`src/rtl/imem_loader.sv`:
```
// Boot loader: parses a header/payload/checksum byte stream and writes little-endian words into the instruction SRAM.
// One byte per cycle at most, one bubble per word (WRITE); CPU_HOLD stays high until a verified image is in place.
module imem_loader #(
  parameter int DATA_WIDTH = 32,
  parameter int ADDR_WIDTH = 11,
  parameter int DEPTH      = 2048
) (
  input  logic                  clk,
  input  logic                  rst,
  input  logic                  START,
  input  logic [7:0]            BYTE_IN,
  input  logic                  BYTE_VALID,
  output logic                  BYTE_READY,
  output logic                  MEM_CEN,
  output logic                  MEM_WEN,
  output logic [ADDR_WIDTH-1:0] MEM_A,
  output logic [DATA_WIDTH-1:0] MEM_D,
  output logic                  CPU_HOLD,
  output logic                  DONE,
  output logic                  ERROR
);

  typedef enum logic [2:0] {
    S_IDLE, S_HDR, S_DATA, S_WRITE, S_CHK, S_DONE, S_ERR
  } state_t;

  localparam logic [16:0] DEPTH17 = 17'(DEPTH);

  state_t                r_state, w_next;
  logic [2:0]            r_idx;
  logic [15:0]           r_cnt, r_base, r_rem;
  logic [ADDR_WIDTH-1:0] r_addr, r_mem_a;
  logic [DATA_WIDTH-1:0] r_word, r_mem_d;
  logic [7:0]            r_chk;
  logic                  w_ready, w_xfer, w_range_err;
  logic [16:0]           w_end;

  // 17-bit sum so BASE+CNT cannot wrap past the end of the SRAM
  assign w_end       = {1'b0, r_base} + {1'b0, r_cnt};
  assign w_range_err = ({1'b0, r_base} >= DEPTH17) || (w_end > DEPTH17);

  always_comb begin
    w_ready = 1'b0;
    case (r_state)
      S_HDR:         w_ready = (r_idx != 3'd4);
      S_DATA, S_CHK: w_ready = 1'b1;
      default:       w_ready = 1'b0;
    endcase
  end

  assign w_xfer = w_ready && BYTE_VALID;

  always_comb begin
    w_next = r_state;
    case (r_state)
      S_IDLE, S_DONE, S_ERR: if (START) w_next = S_HDR;
      S_HDR: begin
        // idx==4 is the dedicated range-check cycle after the last header byte
        if (r_idx == 3'd4) begin
          if (w_range_err)        w_next = S_ERR;
          else if (r_cnt == 16'd0) w_next = S_CHK;
          else                    w_next = S_DATA;
        end
      end
      S_DATA:  if (w_xfer && r_idx == 3'd3) w_next = S_WRITE;
      S_WRITE: w_next = (r_rem == 16'd1) ? S_CHK : S_DATA;
      S_CHK:   if (w_xfer) w_next = (BYTE_IN == r_chk) ? S_DONE : S_ERR;
      default: w_next = S_IDLE;
    endcase
  end

  always_ff @(posedge clk) begin
    if (rst) r_state <= S_IDLE;
    else     r_state <= w_next;
  end

  always_ff @(posedge clk) begin
    if (rst) begin
      r_idx   <= '0;
      r_cnt   <= '0;
      r_base  <= '0;
      r_rem   <= '0;
      r_addr  <= '0;
      r_mem_a <= '0;
      r_word  <= '0;
      r_mem_d <= '0;
      r_chk   <= '0;
    end else begin
      case (r_state)
        S_IDLE, S_DONE, S_ERR: begin
          if (START) begin
            r_idx <= '0;
            r_chk <= '0;
          end
        end
        S_HDR: begin
          if (r_idx == 3'd4) begin
            r_idx  <= '0;
            r_addr <= r_base[ADDR_WIDTH-1:0];
            r_rem  <= r_cnt;
          end else if (w_xfer) begin
            case (r_idx)
              3'd0:    r_cnt[7:0]   <= BYTE_IN;
              3'd1:    r_cnt[15:8]  <= BYTE_IN;
              3'd2:    r_base[7:0]  <= BYTE_IN;
              default: r_base[15:8] <= BYTE_IN;
            endcase
            r_idx <= r_idx + 3'd1;
          end
        end
        S_DATA: begin
          if (w_xfer) begin
            r_word <= {BYTE_IN, r_word[DATA_WIDTH-1:8]};
            r_chk  <= r_chk ^ BYTE_IN;
            if (r_idx == 3'd3) begin
              r_idx   <= '0;
              r_mem_a <= r_addr;
              r_mem_d <= {BYTE_IN, r_word[DATA_WIDTH-1:8]};
            end else begin
              r_idx <= r_idx + 3'd1;
            end
          end
        end
        S_WRITE: begin
          r_addr <= r_addr + 1'b1;
          r_rem  <= r_rem - 16'd1;
        end
        default: ;
      endcase
    end
  end

  assign BYTE_READY = w_ready;
  assign MEM_CEN    = (r_state != S_WRITE);
  assign MEM_WEN    = (r_state != S_WRITE);
  assign MEM_A      = r_mem_a;
  assign MEM_D      = r_mem_d;
  assign CPU_HOLD   = (r_state != S_DONE);
  assign DONE       = (r_state == S_DONE);
  assign ERROR      = (r_state == S_ERR);

endmodule

```
`config.mk`:
```
export PLATFORM = ihp-sg13g2
export DESIGN_NAME = imem_loader
export DESIGN_NICKNAME = d
export VERILOG_FILES = /design/src/rtl/imem_loader.sv
export SDC_FILE = /design/constraint.sdc
export NUM_CORES = 1
export LEC_CHECK = 0
export BUFFER_PORTS_ARGS = -buffer_cell sg13g2_buf_4
export CORE_MARGIN = 20
export CORE_UTILIZATION = 35
export CTS_CLUSTER_SIZE = 7
export DETAILED_ROUTE_END_ITERATION = 16
export HOLD_SLACK_MARGIN = 0.05
export PLACE_DENSITY_LB_ADDON = 0.1
export SLEW_MARGIN = 0
export SYNTH_ARGS = -nofsm -noshare
export SYNTH_HDL_FRONTEND = slang
export SYNTH_SLANG_ARGS = --single-unit
```
`constraint.sdc`:
```
create_clock -name clk -period 2.1 [get_ports clk]
set_clock_uncertainty 0.05 [all_clocks]
set_input_delay 0.105 -clock clk [delete_from_list [all_inputs] [get_ports clk]]
set_output_delay 0.105 -clock clk [all_outputs]
set_load 0.05 [all_outputs]
```
==> flow_metrics.tcl, run 1 <==
set metrics [dict create \
    power.density_nw_per_um2 456 \
    p_leak_uw 1.43 \
    worst-path-max-fanout 7 \
    htree_levels 5 \
    ios 61 \
    start_util_pct 35.7 \
    post-route-period-util_pct 93.1 \
    synth_commonest_cells "nand2_1 (193), dfrbpq_1 (140), a21oi_1 (129), nor2_1 (70), buf_1 (64)" \
    crit_path_end_kind "register" \
    grt_usage_pct 6.84 \
    yosys.area.top_type "dfrbpq_1" \
    syn-cell-area_um2 14000 \
    grt-ovfl-total 0 \
    hp-class "in -> reg" \
    ff_latch_area_um2 6860 \
    ir_worst_vdd_mv 14.2 \
    metal3WireLength_mm 13.6 \
    violations "fanout limit" \
    final_nets 1203 \
    drt-total-wl_mm 29.7 \
    drc 0 \
    criticalPathCategory "reg -> reg" \
    slew_viol_final 0 \
    route.metal4.wl_um 364 \
    cts.sinks 140 \
    fp.dieH_um 240 \
    dpl.hpwl_mm 22.5 \
    status "finished, violations left" \
    tightest_slew_ns 0.461 \
    num_rows 52 \
    clk_latency_ns 0.37 \
    clockBufferDepth 3 \
    grt_max_degree 17 \
    vias 6737 \
    place_congestion 0.498 \
    drt_iter0_markers 315 \
    dieArea_um2 57500 \
    core-area_um2 39200 \
    timing.max_cap.violations 0 \
    cts_made_buffers 49 \
    syn_avg_cell_area_um2 15.2 \
    drv_fanout 1 \
    root_buffer "buf_8" \
    antenna_found_initial 0 \
    dpl_cell_area_um2 15900 \
    viasPerCell 5.61 \
    relSlewSlack_pct 81.6 \
    rsz0062_at_grt "false" \
    tapCellCount 0 \
    drt-metal2-wl_mm 15.7 \
    start_kind "register" \
    synth_seq_cells 140 \
    die_x_um 240 \
    yosysSeqAreaShare_pct 49.1 \
    cts_tree "done" \
    io_buffers 60 \
    wl_per_cell_um 24.7 \
    layout-drive-gt1-share_pct 10.7 \
    synth_flop_cell "dfrbpq_1" \
    multiInputGateArea_um2 6290 \
    detail-route-antenna-nets 0 \
    final_area_um2 17600 \
    drt-pass1-iter-count 4 \
    clkTransAtPathRegs_ns 0.03 \
    clock.fmax_mhz 512 \
    synthCells 921 \
    n_antenna_cell 0 \
    syn_to_final_growth_pct 26.2 \
    n_fill_cell 2426 \
    synth_top_area_share_pct 49.1 \
    post-synth-top-count-cell "nand2_1" \
    cp.arrival_ns 2.13 \
    worstPathRequired_ns 2.28 \
    setup-tns-final_ns 0 \
    grt_pass1_wl_mm 45.8 \
    yosysWarnings 1 \
    fin_crit_ns 1.95 \
    setup_viol 0 \
    hold_viol_final 0 \
    synth.area.top_cells "dfrbpq_1 (49%), nand2_1 (10%), a21oi_1 (8.4%)" \
    synthDistinctLibCells 34 \
    grt_pass1_vias 6903 \
    p_total_uw 8040 \
]
## critical path, cell delays in order, from the launching register on
cell	delay, ns
dfrbpq_1	0.26
a22oi_1	0.09
o21ai_1	0.24
a21oi_2	0.16
a221oi_1	0.27
a221oi_1	0.12
buf_2	0.13
buf_1	0.09
nand4_1	0.05
nand3_1	0.10
xnor2_1	0.11
a221oi_1	0.13
## worst paths after layout
path	startpoint	to	slack, ns	depth (start not counted)
hold reg to reg	r_word[15]	MEM_D[7]	0.24	2
hold / removal	BYTE_VALID	MEM_D[28]	0.09	6
setup reg to reg	r_base[1]	r_state[2]	0.15	11
setup / recovery	r_base[1]	r_state[2]	0.15	11
## area by class of cell
class,instances,area share (%)
tie,140,5.76
clock inverter,12,0.370
multi-input combinational,677,35.7
clock buffer,49,8.53
timing repair buffer,162,10.1
sequential,140,38.9
inverter,21,0.659
## timing repair
item                       4_1_cts  5_1_grt
hold buffers                     9        0
setup buffers                    0        4
resized for setup                0        0
setup endpoints to repair        0        1
hold endpoints to repair        68        0
## logic make-up (layout without fill, tap and decap cells)
logic type | count (synthesis) | in the layout | synth area share [%]
other cells | 1 | 140 | 0.0519
compound gates | 209 | 209 | 14.7
simple gates | 431 | 431 | 26.0
buf+inv | 103 | 244 | 5.83
flops | 140 | 140 | 49.1
mux | 19 | 19 | 2.47
xor+xnor | 18 | 18 | 1.87
## per-layer routing
layer	vias up	part of all wire (%)	track usage [%]
Metal1	3656	-	-
Metal2	3012	53	16.5
Metal3	67	46	11.3
Metal4	2	1.2	0
Metal5	-	0.0067	0
## state kept, by name (all words and copies together) (netlist names)
signal,count
r_base,16
r_state,3
MEM_D,32
r_word,24
r_rem,16
r_idx,3
MEM_A,11
r_cnt,16
r_addr,11
r_chk,8
## cell usage in the layout (no fill, tap or decap), types with 14 or more instances in the layout
cell type	instances
tiehi	140
buf_8	34
nor3_1	22
nand3_1	27
a221oi_1	19
nor4_1	14
inv_1	32
nor2b_1	23
buf_4	63
a21oi_1	129
buf_1	82
nor2_1	70
buf_16	17
mux2_1	19
dfrbpq_1	140
or2_1	15
nand2_1	193
o21ai_1	42
nand2b_1	20
## power by group
part           internal (µW)  switching (µW)
Combinational            338             582
Sequential              3770            79.4
Clock                   2270             994
## stage by stage
| stage | worst slack [ns] | hold WS [ns] | util (%) | cells |
|---|---|---|---|---|
| 2_1_floorplan | 0.396 | 0.223 | - | 1060 |
| 3_3_place_gp | 0.178 | 0.226 | 40.6 | 1127 |
| 3_5_place_dp | 0.109 | 0.229 | 40.6 | 1127 |
| 4_1_cts | 0.0847 | 0.0723 | 44.9 | 1197 |
| 5_1_grt | 0.0219 | 0.0897 | 45.0 | 1201 |
| 6_report | 0.146 | 0.0906 | 45.0 | 1201 |
(Power assumes the default switching activity.)
==> inputs of run 2 (changes only) <==
==> constraint.sdc (replaced) <==
create_clock -name clk -period 2.1 [get_ports clk]
set_clock_uncertainty 0.05 [all_clocks]
set_input_delay 0.315 -clock clk [delete_from_list [all_inputs] [get_ports clk]]
set_output_delay 0.315 -clock clk [all_outputs]
set_load 0.05 [all_outputs]
==> flow_metrics.tcl, run 2 (synthesis gave the netlist of run 1 again) <==
set metrics [dict create \
    io_buffers 60 \
    slew_viol_final 0 \
    syn_to_final_growth_pct 25.2 \
    cts_made_buffers 49 \
    post-route-period-util_pct 93.5 \
    ir_worst_vdd_mv 11.1 \
    dieArea_um2 57500 \
    worst-path-max-fanout 8 \
    p_sw_share_pct 20.5 \
    cts.sinks 140 \
    final_nets 1195 \
    violations "fanout limit" \
    vias 6720 \
    grt-ovfl-total 0 \
    viasPerCell 5.63 \
    worstPathRequired_ns 2.28 \
    final_cell_mix "nand2_1 (193), dfrbpq_1 (140), tiehi (140)" \
    rsz0062_at_grt "false" \
    dr.max_layer_used "Metal4" \
    drv_fanout 1 \
    final_common_cell "nand2_1" \
    route.metal4.wl_um 223 \
    place_inst 1129 \
    clkTransAtPathRegs_ns 0.03 \
    detail-route-antenna-nets 0 \
    holdWs_ns 0.113 \
    wl_per_cell_um 24.8 \
    place_congestion 0.498 \
    final_area_um2 17500 \
    r2r-start "r_base[1]" \
    largest_register_ff_count 32 \
    timing.max_cap.violations 0 \
    clock.fmax_mhz 509 \
    p_leak_uw 1.43 \
    dpl_cell_area_um2 15900 \
    fin_crit_ns 1.96 \
    setup_viol 0 \
    internal-power_uw 6370 \
    r2r_end "r_state[2]" \
    relSlewSlack_pct 80.0 \
    antenna_found_initial 0 \
    drt-pass1-iter-count 4 \
    start_util_pct 35.7 \
    metal3WireLength_mm 14.1 \
    hold_end "MEM_D[27]" \
    clk_latency_ns 0.37 \
    fp.dieH_um 240 \
    num_rows 52 \
    die_x_um 240 \
    dpl.hpwl_mm 22.8 \
    grt_pass1_vias 6977 \
    r2r_cells 9 \
    ios 61 \
    start_kind "register" \
    layout-drive-gt1-share_pct 10.6 \
    clockBufferDepth 3 \
    cts_resized 0 \
    root_buffer "buf_8" \
    min_path_cells 3 \
    crit_path_end_kind "register" \
    p_seq_share_pct 48.0 \
    n_fill_cell 2469 \
    tightest_slew_ns 0.501 \
    tapCellCount 0 \
    grt_usage_pct 6.88 \
    holdCritStartpoint "BYTE_IN[3]" \
    core-area_um2 39200 \
    n_antenna_cell 0 \
    clockPowerShare_pct 40.6 \
    drt_iter0_markers 258 \
    grt_max_degree 17 \
    cts_tree "done" \
    drt-total-wl_mm 29.6 \
    drc 0 \
    drt-metal2-wl_mm 15.3 \
    switchingPower_uw 1640 \
    power.density_nw_per_um2 458 \
    reg2reg_setup_slack_ns 0.14 \
    comb_power_share_pct 11.4 \
    grt_pass1_wl_mm 46.3 \
    criticalPathCategory "reg -> reg" \
    hp-class "in -> reg" \
    finalNonFillerCells 1193 \
    setup-tns-final_ns 0 \
    htree_levels 5 \
    cp.arrival_ns 2.15 \
    hold_viol_final 0 \
    status "finished, violations left" \
]
## run 2: timing repair
action	4_1_cts	5_1_grt
endpoints found under the hold margin	0	1
hold buffers	0	1
endpoints found under the setup margin	0	1
setup buffers	0	2
## run 2: critical path, cell delays in order, from the launching register on
cell	delay, ns
dfrbpq_1	0.26
a22oi_1	0.09
o21ai_1	0.24
a21oi_2	0.17
a221oi_1	0.26
o21ai_1	0.25
and4_1	0.14
nor4_2	0.16
nor4_1	0.09
a221oi_1	0.12
## run 2: final cells by class
type / instances / area (µm²) / area share (%)
multi-input cells: 677 / 6290 / 36.0
clock inverters: 12 / 65.3 / 0.373
clock buffers: 49 / 1500 / 8.60
flip-flops and latches: 140 / 6860 / 39.2
tie cells: 140 / 1020 / 5.81
inverters: 21 / 116 / 0.664
repair buffers: 154 / 1650 / 9.41
## run 2: how the worst max path moves through the flow
| stage | startpoint | end | slack, ns | cells past startpoint |
|---|---|---|---|---|
| after floorplan | r_cnt[0] | r_state[2] | 0.40 | 12 |
| after global placement | r_base[0] | r_state[2] | 0.18 | 9 |
| after detailed placement | r_base[1] | r_state[2] | 0.11 | 9 |
| after CTS | r_base[1] | r_state[2] | 0.09 | 9 |
| after global routing | r_base[1] | r_state[2] | 0.01 | 9 |
| final | r_base[1] | r_state[2] | 0.14 | 9 |
## run 2: through the flow
stage / setup slack (ns) / util [%] / total power, µW
2_1_floorplan: 0.396 / - / 4530
3_3_place_gp: 0.175 / 40.6 / 4790
3_5_place_dp: 0.111 / 40.6 / 4790
4_1_cts: 0.0946 / 44.6 / 8070
5_1_grt: 0.0127 / 44.7 / 8330
6_report: 0.136 / 44.7 / 8020
## run 2: metal layers
metal	global-route usage (%)	vias to the layer above
Metal5	0	-
Metal4	0.0452	0
Metal3	11.9	46
Metal2	16.0	3031
Metal1	-	3643
## run 2: power by group through the flow
| stage | Sequential [µW] | Combinational (µW) | Clock (µW) |
|---|---|---|---|
| 6_report | 3850 | 913 | 3260 |
| 4_1_cts | 3850 | 911 | 3310 |
| 5_1_grt | 3860 | 1020 | 3450 |
| 2_1_floorplan | 3830 | 692 | 0 |
| 3_3_place_gp | 3880 | 908 | 0 |
| 3_5_place_dp | 3880 | 907 | 0 |
